==> src/rtl/display_pkg.sv <==
// Shared encodings for the product display path: character codes, segment patterns, FSM states.
package display_pkg;

    localparam int unsigned BIN_W  = 16;
    localparam int unsigned DIGITS = 5;
    localparam int unsigned BCD_W  = 4 * DIGITS;
    localparam int unsigned SEG_W  = 7;
    localparam int unsigned CHAR_W = 4;

    localparam logic [CHAR_W-1:0] CH_BLANK = 4'd10;
    localparam logic [CHAR_W-1:0] CH_MINUS = 4'd11;

    localparam logic [SEG_W-1:0] SEG_BLANK = 7'b1111111;
    localparam logic [SEG_W-1:0] SEG_MINUS = 7'b0111111;

    typedef enum logic [1:0] {
        IDLE,
        CONVERT,
        COMMIT
    } state_t;

    // Active-low {g,f,e,d,c,b,a} pattern for a character code.
    function automatic logic [SEG_W-1:0] seg_encode(input logic [CHAR_W-1:0] ch);
        logic [SEG_W-1:0] seg;
        case (ch)
            4'd0:    seg = 7'b1000000;
            4'd1:    seg = 7'b1111001;
            4'd2:    seg = 7'b0100100;
            4'd3:    seg = 7'b0110000;
            4'd4:    seg = 7'b0011001;
            4'd5:    seg = 7'b0010010;
            4'd6:    seg = 7'b0000010;
            4'd7:    seg = 7'b1111000;
            4'd8:    seg = 7'b0000000;
            4'd9:    seg = 7'b0010000;
            CH_MINUS: seg = SEG_MINUS;
            default: seg = SEG_BLANK;
        endcase
        return seg;
    endfunction

endpackage

==> src/rtl/bin2bcd_seq.sv <==
// Sequential double-dabble: 16-bit unsigned to 5 BCD digits, one shift per cycle.
module bin2bcd_seq
    import display_pkg::*;
(
    input  logic             clk,
    input  logic             rst_n,
    input  logic             i_start,
    input  logic [BIN_W-1:0] i_bin,
    output logic [BCD_W-1:0] o_bcd,
    output logic             o_busy,
    output logic             o_done
);

    localparam logic [3:0] ITER_LAST = 4'(BIN_W - 1);

    logic [BIN_W-1:0] r_bin;
    logic [BCD_W-1:0] r_bcd;
    logic [3:0]       r_cnt;
    logic             r_busy;
    logic             r_done;
    logic [BCD_W-1:0] w_adj;

    // Add-3 correction on every nibble that would overflow past 9 after the shift.
    always_comb begin
        w_adj = r_bcd;
        for (int i = 0; i < int'(DIGITS); i++) begin
            if (r_bcd[i*4 +: 4] >= 4'd5) begin
                w_adj[i*4 +: 4] = r_bcd[i*4 +: 4] + 4'd3;
            end
        end
    end

    always_ff @(posedge clk or negedge rst_n) begin
        if (!rst_n) begin
            r_bin  <= '0;
            r_bcd  <= '0;
            r_cnt  <= '0;
            r_busy <= 1'b0;
            r_done <= 1'b0;
        end else begin
            r_done <= 1'b0;
            if (i_start) begin
                r_bin  <= i_bin;
                r_bcd  <= '0;
                r_cnt  <= '0;
                r_busy <= 1'b1;
            end else if (r_busy) begin
                r_bcd <= {w_adj[BCD_W-2:0], r_bin[BIN_W-1]};
                r_bin <= {r_bin[BIN_W-2:0], 1'b0};
                r_cnt <= r_cnt + 4'd1;
                if (r_cnt == ITER_LAST) begin
                    r_busy <= 1'b0;
                    r_done <= 1'b1;
                end
            end
        end
    end

    assign o_bcd  = r_bcd;
    assign o_busy = r_busy;
    assign o_done = r_done;

endmodule

==> src/rtl/product_display.sv <==
// Signed product to scrolling, time-multiplexed 4-digit seven-segment display.
module product_display
    import display_pkg::*;
#(
    parameter int unsigned REFRESH_CYCLES = 100_000
) (
    input  logic             clk,
    input  logic             rst_n,
    input  logic [BIN_W-1:0] product,
    input  logic             product_valid,
    input  logic             shift_left,
    input  logic             shift_right,
    output logic [SEG_W-1:0] segments,
    output logic [3:0]       anodes,
    output logic             busy,
    output logic [1:0]       offset
);

    localparam int unsigned REF_W    = (REFRESH_CYCLES > 1) ? $clog2(REFRESH_CYCLES) : 1;
    localparam logic [REF_W-1:0] REF_LAST = REF_W'(REFRESH_CYCLES - 1);

    state_t           r_state;
    logic             r_sign;
    logic             r_neg;
    logic             r_busy;
    logic [BCD_W-1:0] r_digits;
    logic [1:0]       r_offset;
    logic [REF_W-1:0] r_ref;
    logic [1:0]       r_dsel;
    logic [SEG_W-1:0] r_segments;
    logic [3:0]       r_anodes;

    logic [BIN_W-1:0]  w_mag;
    logic              w_start;
    logic [BCD_W-1:0]  w_bcd;
    logic              w_cvt_busy;
    logic              w_cvt_done;
    logic [2:0]        w_pos;
    logic [BCD_W-1:0]  w_upper;
    logic [CHAR_W-1:0] w_char;

    assign w_mag   = product[BIN_W-1] ? BIN_W'(~product + 16'd1) : product;
    assign w_start = (r_state == IDLE) && product_valid && !w_cvt_busy;

    bin2bcd_seq u_bin2bcd (
        .clk     (clk),
        .rst_n   (rst_n),
        .i_start (w_start),
        .i_bin   (w_mag),
        .o_bcd   (w_bcd),
        .o_busy  (w_cvt_busy),
        .o_done  (w_cvt_done)
    );

    // Conversion sequencing; pulses arriving outside IDLE are dropped.
    always_ff @(posedge clk or negedge rst_n) begin
        if (!rst_n) begin
            r_state  <= IDLE;
            r_sign   <= 1'b0;
            r_neg    <= 1'b0;
            r_busy   <= 1'b0;
            r_digits <= '0;
        end else begin
            case (r_state)
                IDLE: begin
                    if (w_start) begin
                        r_sign  <= product[BIN_W-1];
                        r_state <= CONVERT;
                    end
                end
                CONVERT: begin
                    r_busy <= 1'b1;
                    if (w_cvt_done) begin
                        r_state <= COMMIT;
                    end
                end
                COMMIT: begin
                    r_digits <= w_bcd;
                    r_neg    <= r_sign;
                    r_busy   <= 1'b0;
                    r_state  <= IDLE;
                end
                default: r_state <= IDLE;
            endcase
        end
    end

    always_ff @(posedge clk or negedge rst_n) begin
        if (!rst_n) begin
            r_offset <= '0;
        end else if (shift_left && !shift_right && r_offset != 2'd2) begin
            r_offset <= r_offset + 2'd1;
        end else if (shift_right && !shift_left && r_offset != 2'd0) begin
            r_offset <= r_offset - 2'd1;
        end
    end

    always_ff @(posedge clk or negedge rst_n) begin
        if (!rst_n) begin
            r_ref  <= '0;
            r_dsel <= '0;
        end else if (r_ref == REF_LAST) begin
            r_ref  <= '0;
            r_dsel <= r_dsel + 2'd1;
        end else begin
            r_ref <= r_ref + REF_W'(1);
        end
    end

    // A digit is blanked when it and every more-significant digit are zero, except the ones digit.
    assign w_pos   = 3'(r_offset) + 3'(r_dsel);
    assign w_upper = r_digits >> {w_pos, 2'b00};

    always_comb begin
        w_char = CH_BLANK;
        if (w_pos == 3'd5) begin
            w_char = r_neg ? CH_MINUS : CH_BLANK;
        end else if (w_pos == 3'd0 || w_upper != '0) begin
            w_char = w_upper[3:0];
        end
    end

    always_ff @(posedge clk or negedge rst_n) begin
        if (!rst_n) begin
            r_segments <= SEG_BLANK;
            r_anodes   <= 4'hF;
        end else begin
            r_segments <= seg_encode(w_char);
            r_anodes   <= ~(4'b0001 << r_dsel);
        end
    end

    assign segments = r_segments;
    assign anodes   = r_anodes;
    assign busy     = r_busy;
    assign offset   = r_offset;

endmodule

==> config.mk <==
export PLATFORM = ihp-sg13g2
export DESIGN_NAME = product_display
export DESIGN_NICKNAME = d
export VERILOG_FILES = /design/src/rtl/display_pkg.sv /design/src/rtl/bin2bcd_seq.sv /design/src/rtl/product_display.sv
export SDC_FILE = /design/constraint.sdc
export NUM_CORES = 1
export LEC_CHECK = 0
export BUFFER_PORTS_ARGS = -buffer_cell sg13g2_buf_2
export CORE_MARGIN = 22
export CORE_UTILIZATION = 40
export DETAILED_ROUTE_END_ITERATION = 8
export PLACE_DENSITY = 0.68
export SKIP_CTS_REPAIR_TIMING = 1
export SKIP_LAST_GASP = 1
export SYNTH_ARGS = -nofsm -noshare
export SYNTH_HDL_FRONTEND = slang
export SYNTH_SLANG_ARGS = --single-unit
==> constraint.sdc <==
create_clock -name clk -period 1.74 [get_ports clk]
set_input_delay 0.348 -clock clk [delete_from_list [all_inputs] [get_ports clk]]
set_output_delay 0.348 -clock clk [all_outputs]
set_load 0.05 [all_outputs]
After elaboration in Yosys (flattened, before gate mapping)
Memory sizes are Yosys's and may differ from the RTL's. A register that Yosys moved wholly into a read port is not among the register bits.
Index checks and enable logic that the tools add are counted.
Operators by class
  add/subtract/negate cells: 12
  $mul: 0
  div/mod/pow operators: 0
  order comparisons: 5
  equality and inequality tests: 8
  shifts and indexed selects: 2
  muxes and demuxes: 28
  bitwise operators: 2
  reduce and logical (&&, ||, !) cells: 20
Operators by type and width (count)
  $mux W16: 3
  $mux W20: 2
  $mux W4: 8
  $ge A4 B3 Y1 const B: 5
  $reduce_bool A20 Y1: 1
  $shr A20 B5 Y20: 1
  $add A17 B1 Y17 const B: 1
  $eq A17 B17 Y1 const B: 1
  $mux W17: 1
  $add A16 B1 Y16 const B: 1
  $add A4 B2 Y4 const B: 4
  $not A16 Y16: 1
  $mux W2: 4
  $reduce_bool A2 Y1: 4
  $mux W1: 7
  $logic_and A1 B1 Y1: 6
  $add A2 B1 Y2 const B: 2
  $add A4 B1 Y4 const B: 1
  $eq A4 B4 Y1 const B: 1
  $logic_not A1 Y1: 4
  $ne A2 B1 Y1 const B: 2
  $not A4 Y4: 1
  $pmux W2 S2: 1
  $reduce_and A2 Y1: 2
  other kinds (13): 13
Storage, ports and cells
  register bits: 92
  bits in latches: 0
  memory bits (writable): 0
  bits in read-only memories: 112
  input bits: 21
  output and inout port bits: 14
  logic and storage cells: 92
  memories kept: 1
Memory list
  (no name shown): depth 16, bits a word 7, rd ports 1, clocked after Yosys merged registers in 1, write ports 0, RTL line display_pkg.sv:25  | case (ch)

Depth between registers and ports, before layout
Gate-level depths: netlist of the first run.
  depth after elaboration: 6
  gate-level depth with buffers: 11
  mapped depth without buffers: 8

By module
A second synthesis of the first run with hierarchy kept.
Second synthesis, totals
  cells, all modules: 597
  area total of the unflattened synthesis: 9982.1 um2
Modules (own cells, without submodules)
  product_display: times used 1, cells an instance 351, area each 5978.0 um2, seq. area each 2792.4 um2
  bin2bcd_seq: times used 1, cells an instance 246, area each 4004.1 um2, seq. area each 2057.5 um2

Worst setup path after synthesis of the first run
No wires, ideal clock.
  path type: reg-to-reg
  from: register r_offset[1] (netlist: offset[1])
  to: register r_segments[5] (netlist: segments[5])
  library setup time: 123 ps
  arrival time: 1469 ps
  required time: 1617 ps
  setup slack: 148 ps
  stages on the path, launching flop included: 11
  buffers on the path: 2
  clock period less this slack: 1592 ps
  cells stage by stage: dfrbpq_1 -> buf_8 -> xor2_1 -> mux2_1 -> nand2_1 -> a221oi_1 -> or4_1 -> buf_2 -> mux2_1 -> nand2b_1 -> a21oi_1
On the way
  cells in the longest elaborated chain, start to end: 6
  elaborated cells on any way between the ends: 8
  those cells by class: 1 x add/sub; 1 x eq/ne; 1 x shift; 2 x mux; 3 x reduce/logical
RTL lines
  start: declaration: RTL line product_display.sv:27  | logic [1:0] r_offset;
  start signal: assignment: RTL line product_display.sv:92  | r_offset <= r_offset + 2'd1;
  start signal: assignment: RTL line product_display.sv:94  | r_offset <= r_offset - 2'd1;
  $add A2 B2 Y3 *: RTL line product_display.sv:111  | assign w_pos = 3'(r_offset) + 3'(r_dsel);
  $shr A20 B5 Y20: RTL line product_display.sv:112  | assign w_upper = r_digits >> {w_pos, 2'b00};
  $reduce_bool A20 Y1: RTL line product_display.sv:118  | end else if (w_pos == 3'd0 || w_upper != '0) begin
  $logic_or A1 B1 Y1: RTL line product_display.sv:118
  $mux W4: RTL line product_display.sv:118
  $mux W4 *: RTL line product_display.sv:116  | if (w_pos == 3'd5) begin
  end: declaration: RTL line product_display.sv:30  | logic [SEG_W-1:0] r_segments;
Every way passes the cells marked *; elsewhere a longest branch is shown, timed or not.
A chain may end at the register's enable or synchronous reset.

Worst setup path in the final report of the first run
  from: register r_offset[0] (netlist: offset[0])
  to: register r_segments[3] (netlist: segments[3])
Same word-level chain as after synthesis.

==> impl_metrics.ini, run 1 <==
[run_status]
outcome = complete, but fails checks
failed_checks = max-fanout violations

[sta]
finalCriticalPeriod_ps = 1600
final_max_tran_viols = 0
timing.setup.tns_ps = 0
timing.final.hold_violations = 0
final.setup_skew_ps = 8.18
worst_slew_margin_rel_pct = 88.5
rsz0062_at_grt = no
timing.fmax_mhz = 626
finalCritPeriodShare_pct = 91.8
fanout_violations = 1
timing_worst_slew_pin_value_ps = 289
setup_viol = 0

[logic_synthesis]
ys_dominant_reg_cell = sg13g2_dfrbpq_1
synth-seq-area-share_pct = 49.6
synth.net_count = 623
synth.avg_cell_area_um2 = 16.2
postSynthRegisterBits = 99
yosysUniqueCellTypes = 34
yosysMostFrequentCell = sg13g2_dfrbpq_1
syn_area_mm2 = 0.00978
synthTopCellsByArea = sg13g2_dfrbpq_1 50%, sg13g2_o21ai_1 7.6%, sg13g2_a22oi_1 5.1%, sg13g2_mux2_1 4.5%, sg13g2_nand2_1 4.1%
number_of_instances_in_the_synthesized_netlist = 602
post-synth-top-area-fraction_pct = 49.6
yosys.area.top_type = sg13g2_dfrbpq_1
synth_commonest_cells = 99 x sg13g2_dfrbpq_1, 82 x sg13g2_o21ai_1, 55 x sg13g2_nand2_1
yosys_warnings = 1

[global_route]
overflow = 0
grt_pass1_wl_um = 26800
grt_pass1_vias = 4360
grt.total_usage_pct = 5.62
antenna_found_initial = 0
grt_start_max_net_pins = 17

[floorplan]
placement_rows = 41
placeableCoreArea_mm2 = 0.0242
height_of_the_die_um = 200
well_tap_count = 0
initial_cell_density_of_the_core_pct = 40.5
area_of_the_die_mm2 = 0.0402
floorplan.die.width_um = 200
pin_count = 35

[cts]
cts_inserted_buffers = 17
max-clock-path-buffers = 2
clkTransAtPathRegs_ps = 30
tritoncts_clock_tree = built
h_tree_level_count = 4
root_buffer = sg13g2_buf_8
worstSkewPairLatency_ps = 290
cts_sinks = 99

[setup_path]
category_of_the_worst_setup_path_capture_point = flop
required_ps = 1910
r2r-end = segments[3]$_DFF_PN1_
worst-r2r-setup-slack_ps = 140
r2r-start = offset[0]$_DFFE_PN0P_
reg2reg_depth = 11
worstSetupStartpoint = offset[0]$_DFFE_PN0P_
crit_path_max_fanout = 8
crit_path_start_kind = flop
critical_path.endpoint = segments[3]$_DFF_PN1_
timing.critical_path.arrival_ps = 1760
worstSetupPathType = reg2reg

[layout]
syn2layout_area_growth_pct = 12.1
antenna-diode-count = 0
post_layout_instance_count_excluding_filler_cells = 689
area_used_by_sequential_logic_in_the_layout_mm2 = 0.00485
finish.net_count = 699
post_route_cells_drive_above_1_share_pct = 9.72
final.fill_count = 1415
multi_input_area_mm2 = 0.00414

[route]
detailroute.via_count = 4429
starting_drc_count_in_detailed_routing = 201
routed_wire_length_per_instance_um = 23.9
post-route-drc-count = 0
count_of_nets_left_with_antenna_violations_after_detail_routing = 0
dr.pass1.iters = 4
via_per_inst = 6.43
routed_wl_um = 16500

[placement]
post-dp-hpwl_um = 12500
io_buffer_count = 34
place.gp.congestion = 0.504
placed_cells = 659

[power_and_ir_drop]
p_leak_nw = 889
power_per_cell_area_mw_per_mm2 = 816
worst_supply_voltage_drop_on_vdd_uv = 33900

[flow_run]
drv_cap = 0

[min_path]
min_delay_worst_type = in2async
## through the flow
| stage | total power [mW] | util (%) | instance area [µm²] | setup WS [ps] | hold WS, ps |
|---|---|---|---|---|---|
| final | 8.95 | 45.4 | 11000 | 143 | 254 |
| after global placement | 6.73 | 42.0 | 10100 | 164 | 255 |
| after detailed placement | 6.84 | 42.0 | 10100 | 78.2 | 261 |
| after global routing | 9.40 | 45.4 | 11000 | 5.25 | 235 |
| after CTS | 8.98 | 45.3 | 11000 | 117 | 242 |
| after floorplan | 6.27 | - | 9780 | 148 | 252 |
## layer usage
metal | global-route usage [%] | wire [µm] | part of all wire (%) | vias up
Metal1 | - | - | - | 2300
Metal2 | 14.5 | 8740 | 53 | 2010
Metal3 | 8.56 | 7090 | 43 | 119
Metal4 | 0.101 | 642 | 3.9 | 0
Metal5 | 0 | 0 | 0 | -
## cell usage in the layout, fill, tap and decap left out, types with 3 or more instances in the layout
master,n
sg13g2_nand4_1,7
sg13g2_xnor2_1,19
sg13g2_nand2b_1,21
sg13g2_nand3_1,7
sg13g2_nor3_1,9
sg13g2_mux2_1,24
sg13g2_nand2_1,55
sg13g2_a21oi_1,15
sg13g2_and2_1,9
sg13g2_xor2_1,20
sg13g2_buf_16,16
sg13g2_nor2_1,36
sg13g2_a22oi_1,46
sg13g2_or4_1,3
sg13g2_o21ai_1,82
sg13g2_dfrbpq_1,99
sg13g2_a221oi_1,7
sg13g2_inv_1,64
sg13g2_buf_1,66
sg13g2_nor4_1,5
sg13g2_or2_1,3
sg13g2_buf_2,44
sg13g2_nand3b_1,7
sg13g2_nor2b_1,10
## critical path: stages (launching register included)
cell and delay [ps]:
sg13g2_dfrbpq_1 250, sg13g2_buf_2 150, sg13g2_o21ai_1 60, sg13g2_o21ai_1 90, sg13g2_a221oi_1 230, sg13g2_nand4_1 130, sg13g2_nand4_1 70, sg13g2_buf_2 120
sg13g2_buf_1 130, sg13g2_xnor2_1 110, sg13g2_a22oi_1 70, sg13g2_o21ai_1 50
## area by class of cell
type	instances	share of cell area, %
sequential	99	44.2
timing repair buffer	110	8.01
multi-input combinational	398	37.7
clock inverter	13	0.645
clock buffer	17	6.83
inverter	52	2.60
## power breakdown
part           switching [mW]  total, mW  internal, mW
clock                   0.705       2.10          1.40
sequential              0.403       4.46          4.06
combinational            1.34       2.38          1.04
## logic make-up after synthesis
| kind of cell | count (synthesis) | synth area share, % |
|---|---|---|
| and+or+nand+nor | 183 | 16.6 |
| AOI/OAI and AO/OA | 152 | 15.4 |
| buffers and inverters | 105 | 8.14 |
| DFF | 99 | 49.6 |
| xor gates and xnor gates | 39 | 5.79 |
| muxes | 24 | 4.45 |
## worst min path at each step
stage                                          start  slack, ps                              end  depth (start not counted)
final                                          rst_n        250  u_bin2bcd.r_bin[11]$_DFFE_PN0P_                          1
after global routing                           rst_n        230  u_bin2bcd.r_bin[11]$_DFFE_PN0P_                          1
after CTS                                      rst_n        240  u_bin2bcd.r_bin[11]$_DFFE_PN0P_                          1
after detailed placement  u_bin2bcd.o_done$_DFF_PN0_        260           r_state[1]$_DFFE_PN0P_                          2
after global placement    u_bin2bcd.o_done$_DFF_PN0_        260           r_state[1]$_DFFE_PN0P_                          2
after floorplan           u_bin2bcd.o_done$_DFF_PN0_        250           r_state[1]$_DFFE_PN0P_                          2
## flip-flops by register name, indices dropped and copies added, names as in the netlist, 4 cells and up
name and count:
r_ref 17, u_bin2bcd.r_cnt 4, r_digits 20, anodes 4
u_bin2bcd.r_bin 16, segments 7, u_bin2bcd.o_bcd 20
Note: power is estimated with default switching activity, not from simulation.
==> run 2, diff against run 1 <==
--- a/config.mk
+++ b/config.mk
@@ -7,9 +7,9 @@
 export LEC_CHECK = 0
 export BUFFER_PORTS_ARGS = -buffer_cell sg13g2_buf_2
 export CORE_MARGIN = 22
-export CORE_UTILIZATION = 40
+export CORE_UTILIZATION = 50
 export DETAILED_ROUTE_END_ITERATION = 8
-export PLACE_DENSITY = 0.68
+export PLACE_DENSITY = 0.8
 export SKIP_CTS_REPAIR_TIMING = 1
 export SKIP_LAST_GASP = 1
 export SYNTH_ARGS = -nofsm -noshare
==> run 2 against run 1 <==
Against the previous run: the run still ends with max-fanout violations unresolved; combinational power hardly changed; via count shrank 2.0%; largest power group unchanged; critical path type unchanged; register-to-register slack got worse by 30 ps.
==> impl_metrics.ini, run 2 (synthesis gave the netlist of run 1 again) <==
[sta]
worst_slew_margin_rel_pct = 86.9
finalCriticalPeriod_ps = 1630
finalCritPeriodShare_pct = 93.5
holdWs_ps = 260
timing.fmax_mhz = 615
timing.final.hold_violations = 0
rsz0062_at_grt = no
timing_worst_slew_pin_value_ps = 328
fanout_violations = 1
final_max_tran_viols = 0
setup_viol = 0
final.setup_skew_ps = 5.99
timing.setup.tns_ps = 0

[layout]
final_core_utilization_pct = 57.7
layout.cells.most_common = sg13g2_dfrbpq_1
mostFrequentLayoutCells = 98 x sg13g2_dfrbpq_1, 82 x sg13g2_o21ai_1, 65 x sg13g2_buf_1
antenna-diode-count = 0
multi_input_area_mm2 = 0.00414
area_used_by_sequential_logic_in_the_layout_mm2 = 0.00485
finish.net_count = 696
final.fill_count = 985
syn2layout_area_growth_pct = 12.1
post_route_cells_drive_above_1_share_pct = 9.62

[route]
drt-metal2-wl_um = 8350
count_of_nets_left_with_antenna_violations_after_detail_routing = 0
routed_wire_length_per_instance_um = 22.7
via_per_inst = 6.33
post-route-drc-count = 0
routed_wl_um = 15600
dr_wl_metal4_um = 721
detailroute.wirelength.metal3_um = 6490
dr.pass1.iters = 4
top_layer = Metal5
starting_drc_count_in_detailed_routing = 251
detailroute.via_count = 4342

[cts]
worstSkewPairLatency_ps = 290
root_buffer = sg13g2_buf_8
max-clock-path-buffers = 2
h_tree_level_count = 4
cts_inserted_buffers = 17
tritoncts_clock_tree = built
clkTransAtPathRegs_ps = 30
cts_sinks = 99

[setup_path]
required_ps = 1910
cpLargestDelayFamily = simple AND/OR/NAND/NOR gates
crit_path_start_kind = flop
crit_path_top_delay_cell = sg13g2_dfrbpq_2
crit_buf_inv = 4
crit_path_max_fanout = 8
cell_chain_of_the_critical_path = buf_2 > buf_2 > and2_1 > nor2_1 > nor2_1 > nand2b_1 > nand4_1 > buf_4 > buf_1 > and3_1 > a22oi_1 > o21ai_1
largest_incremental_delay_on_the_critical_path_ps = 240
worstSetupPathType = reg2reg
category_of_the_worst_setup_path_capture_point = flop
worst-r2r-setup-slack_ps = 110
timing.critical_path.arrival_ps = 1790

[global_route]
antenna_found_initial = 0
overflow = 0
grt_pass1_vias = 4335
grt.total_usage_pct = 6.46
grt_pass1_wl_um = 26000
grt_start_max_net_pins = 17

[floorplan]
pin_count = 35
floorplan.die.width_um = 184
area_of_the_die_mm2 = 0.0338
initial_cell_density_of_the_core_pct = 51.5
well_tap_count = 0
height_of_the_die_um = 184
placeableCoreArea_mm2 = 0.0190
placement_rows = 36

[min_path]
min_delay_worst_type = in2reg

[placement]
post-dp-hpwl_um = 11900
io_buffer_count = 34
place.gp.congestion = 0.502

[power_and_ir_drop]
worst_supply_voltage_drop_on_vdd_uv = 16600
p_leak_nw = 574
power_per_cell_area_mw_per_mm2 = 811
power_mw = 8.90

[flow_run]
drv_cap = 0

[run_status]
outcome = complete, but fails checks
failed_checks = max-fanout violations
-- run 2: worst paths after layout --
kind / cells after the start / start / end
setup / recovery: 12 / offset[0]$_DFFE_PN0P_ / segments[3]$_DFF_PN1_
hold / removal: 3 / product[0] / u_bin2bcd.r_bin[0]$_DFFE_PN0P_
setup reg to reg: 12 / offset[0]$_DFFE_PN0P_ / segments[3]$_DFF_PN1_
hold reg to reg: 2 / u_bin2bcd.o_done$_DFF_PN0_ / r_state[1]$_DFFE_PN0P_
max in group asynchronous: 3 / rst_n / r_dsel[1]$_DFFE_PN0P_
min in group asynchronous: 1 / rst_n / u_bin2bcd.r_cnt[2]$_DFFE_PN0P_
-- run 2: worst min-delay path, cell delays in order --
cell and delay, ps:
sg13g2_buf_2 80, sg13g2_a22oi_1 60, sg13g2_inv_1 30
-- run 2: cell type report --
class,count,share of cell area [%]
inverters,52,2.60
flip-flops and latches,99,44.2
multi-input cells,398,37.7
clock inverters,13,0.645
repair buffers,107,7.96
clock buffers,17,6.83
-- run 2: power breakdown --
group          switching [mW]  internal, mW
sequential              0.408          4.06
combinational            1.33          1.03
clock                   0.674          1.40
-- run 2: per-stage QoR --
| stage | setup WS [ps] | instances | instance area (µm²) |
|---|---|---|---|
| 2_1_floorplan | 148 | 602 | 9780 |
| 3_3_place_gp | 157 | 654 | 10100 |
| 3_5_place_dp | 130 | 654 | 10100 |
| 4_1_cts | 120 | 684 | 10900 |
| 5_1_grt | 21.7 | 686 | 11000 |
| 6_report | 113 | 686 | 11000 |
-- run 2: routing by layer --
metal   track usage [%]  vias up
Metal5                0        -
Metal4            0.228        2
Metal2             17.2     1913
Metal1                -     2294
Metal3             9.33      133
==> run 3, diff against run 2 <==
--- a/config.mk
+++ b/config.mk
@@ -5,6 +5,7 @@
 export SDC_FILE = /design/constraint.sdc
 export NUM_CORES = 1
 export LEC_CHECK = 0
+export ABC_AREA = 1
 export BUFFER_PORTS_ARGS = -buffer_cell sg13g2_buf_2
 export CORE_MARGIN = 22
 export CORE_UTILIZATION = 50
==> run 3 against run 2 <==
Against the previous run: the flow still finishes with violations (max-fanout violations); sequential share of layout area rose by 4.8 points; first-iteration DRC count fell by 31%; wire length fell by 8.1%; hold slack got worse by 67 ps; clock-buffer cell count did not move; register-to-register slack barely moved; sequential power fell by 2%; critical endpoint is now segments[1]$_DFF_PN1_.
==> impl_metrics.ini, run 3 <==
[run_status]
outcome = complete, but fails checks
failed_checks = max-fanout violations

[route]
dr_wl_metal4_um = 695
drt-metal2-wl_um = 7770
starting_drc_count_in_detailed_routing = 174
routed_wire_length_per_instance_um = 21.2
via_per_inst = 6.05
dr.pass1.iters = 4
count_of_nets_left_with_antenna_violations_after_detail_routing = 0
routed_wl_um = 14300
detailroute.via_count = 4078
detailroute.wirelength.metal3_um = 5850
post-route-drc-count = 0

[setup_path]
category_of_the_worst_setup_path_capture_point = flop
timing.critical_path.arrival_ps = 1860
r2r-end = segments[1]$_DFF_PN1_
crit_path_start_kind = flop
cpLargestDelayFamily = simple AND/OR/NAND/NOR gates
largest_incremental_delay_on_the_critical_path_ps = 250
required_ps = 1960
worst-r2r-setup-slack_ps = 100
worstSetupPathType = reg2reg
crit_path_top_delay_cell = sg13g2_dfrbpq_1
critical_path.most_common_cell = sg13g2_nor2_1
cell_chain_of_the_critical_path = xnor2_1 > nor2_2 > a21oi_2 > nand2_1 > nor3_1 > nor2_1 > nor2_1 > nand3_1 > buf_4 > o21ai_1 > buf_2 > a21oi_1
critical_path_depth = 12
r2r-start = r_dsel[1]$_DFFE_PN0P_
crit_path_max_fanout = 7
reg2reg_depth = 12
crit_buf_inv = 2

[layout]
antenna-diode-count = 0
final_core_utilization_pct = 56.4
layout.cells.most_common = sg13g2_inv_1
mostFrequentLayoutCells = 100 x sg13g2_inv_1, 99 x sg13g2_dfrbpq_1, 81 x sg13g2_nand2_1
finish.net_count = 684
post_route_cells_drive_above_1_share_pct = 11.4
syn2layout_area_growth_pct = 11.8
post_layout_instance_count_excluding_filler_cells = 674

[global_route]
antenna_found_initial = 0
grt_pass1_wl_um = 23700
grt_pass1_vias = 4051
grt.total_usage_pct = 6.36
overflow = 0
grt_start_max_net_pins = 17

[logic_synthesis]
postSynthRegisterBits = 99
synthTopCellsByArea = sg13g2_dfrbpq_1 55%, sg13g2_nand2_1 6.7%, sg13g2_o21ai_1 6.6%, sg13g2_inv_1 5.4%, sg13g2_nor2_1 4.7%
synth.avg_cell_area_um2 = 15.4
yosysMostFrequentCell = sg13g2_dfrbpq_1
yosys_warnings = 1
post-synth-top-area-fraction_pct = 54.8
syn_area_mm2 = 0.00885
yosysUniqueCellTypes = 26
synth.net_count = 594
number_of_instances_in_the_synthesized_netlist = 573
ys_dominant_reg_cell = sg13g2_dfrbpq_1
synth_commonest_cells = 99 x sg13g2_dfrbpq_1, 88 x sg13g2_inv_1, 82 x sg13g2_nand2_1
synth-seq-area-share_pct = 54.8
yosys.area.top_type = sg13g2_dfrbpq_1

[sta]
finalCriticalPeriod_ps = 1640
timing.final.hold_violations = 0
final.setup_skew_ps = 6.65
final_max_tran_viols = 0
fanout_violations = 1
worst_slack_ps = 105
timing_worst_slew_pin_value_ps = 310
timing.fmax_mhz = 612
worst_slew_margin_rel_pct = 87.6
finalCritPeriodShare_pct = 94.0
setup_viol = 0

[floorplan]
area_of_the_die_mm2 = 0.0313
height_of_the_die_um = 177
floorplan.die.width_um = 177
initial_cell_density_of_the_core_pct = 50.5
placement_rows = 35
placeableCoreArea_mm2 = 0.0175
well_tap_count = 0
pin_count = 35

[min_path]
hold_end = u_bin2bcd.r_bin[0]$_DFFE_PN0P_
holdPathStages = 3
hold_start = product[0]
min_delay_worst_type = in2reg

[cts]
cts_sinks = 99
clkTransAtPathRegs_ps = 40
max-clock-path-buffers = 2
root_buffer = sg13g2_buf_4
worstSkewPairLatency_ps = 340
h_tree_level_count = 4
cts_inserted_buffers = 17
tritoncts_clock_tree = built

[power_and_ir_drop]
power_mw = 7.85
comb_power_share_pct = 27.8
total_switching_power_mw = 2.24
p_leak_nw = 526
power_per_cell_area_mw_per_mm2 = 794
clock_power_share_pct = 16.1
worst_supply_voltage_drop_on_vdd_uv = 10600
sw_frac_of_total_pct = 28.6
p_int_mw = 5.61
seq_power_share_pct = 56.1

[placement]
io_buffer_count = 34
placement.setup.worst_slack_ps = 21.6
placed_cells = 638
post-dp-hpwl_um = 11300
place.gp.congestion = 0.499

[flow_run]
drv_cap = 0
-- run 3: changes by cell type in the layout (fill, tap and decap cells not counted), sizes merged, moves of 13 or more --
| cell | change |
|---|---|
| nand2 | +33 |
| inv | +38 |
| nor2 | +25 |
| buf | -19 |
| nand3 | +17 |
| nand2b | -18 |
| a21oi | +29 |
| mux2 | -24 |
| a22oi | -26 |
| xor2 | -13 |
| o21ai | -18 |
-- run 3: how the worst max path moves through the flow --
| stage | to | start | slack (ps) |
|---|---|---|---|
| CTS | segments[3]$_DFF_PN1_ | r_dsel[1]$_DFFE_PN0P_ | 40 |
| global placement | u_bin2bcd.r_bin[14]$_DFFE_PN0P_ | product[0] | 130 |
| detailed placement | u_bin2bcd.r_bin[14]$_DFFE_PN0P_ | product[0] | 20 |
| global route | segments[5]$_DFF_PN1_ | r_dsel[1]$_DFFE_PN0P_ | -60 |
| finish | segments[1]$_DFF_PN1_ | r_dsel[1]$_DFFE_PN0P_ | 100 |
| floorplan | segments[3]$_DFF_PN1_ | offset[1]$_DFFE_PN0P_ | 170 |
-- run 3: area by class of cell --
type,instances,area (µm²)
clock buffers,17,392
clock inverters,13,70.8
fillers,969,7640
inverters,90,495
multi-input cells,367,3370
flip-flops and latches,99,4850
repair buffers,88,711
-- run 3: worst min-delay path, delay by kind of cell --
family                 cells  cell delay, ps
buffers and inverters      1              70
AO/OA/AOI/OAI              1              40
AND/OR/NAND/NOR            1              40
-- run 3: per-layer routing --
metal	part of all wire, %	vias up	GRT usage [%]
Metal5	0	-	0
Metal4	4.9	0	0.175
Metal3	41	131	9.57
Metal2	54	1807	16.6
Metal1	-	2140	-
-- run 3: power by group through the flow --
| stage | Sequential, mW | Combinational, mW | Clock (mW) |
|---|---|---|---|
| final | 4.40 | 2.18 | 1.27 |
| after detailed placement | 4.43 | 2.10 | 0 |
| after global routing | 4.45 | 2.46 | 1.39 |
| after global placement | 4.41 | 1.96 | 0 |
| after floorplan | 4.39 | 1.51 | 0 |
| after CTS | 4.40 | 2.12 | 1.30 |
-- run 3: cell families (layout without fill, tap and decap cells) --
family	count (synthesis)	count (layout)	synth area share, %
DFF	99	99	54.8
and+or+nand+nor	207	207	19.3
AOI/OAI and AO/OA	136	136	14.7
buffers and inverters	107	208	7.24
xor gates and xnor gates	24	24	3.94
-- run 3: through the flow --
stage	hold slack [ps]	TNS, ps	instance area [µm²]
after floorplan	255	0	8850
after global placement	259	0	9360
after detailed placement	265	0	9360
after CTS	172	0	9820
after global routing	154	-297	9890
final	193	0	9890
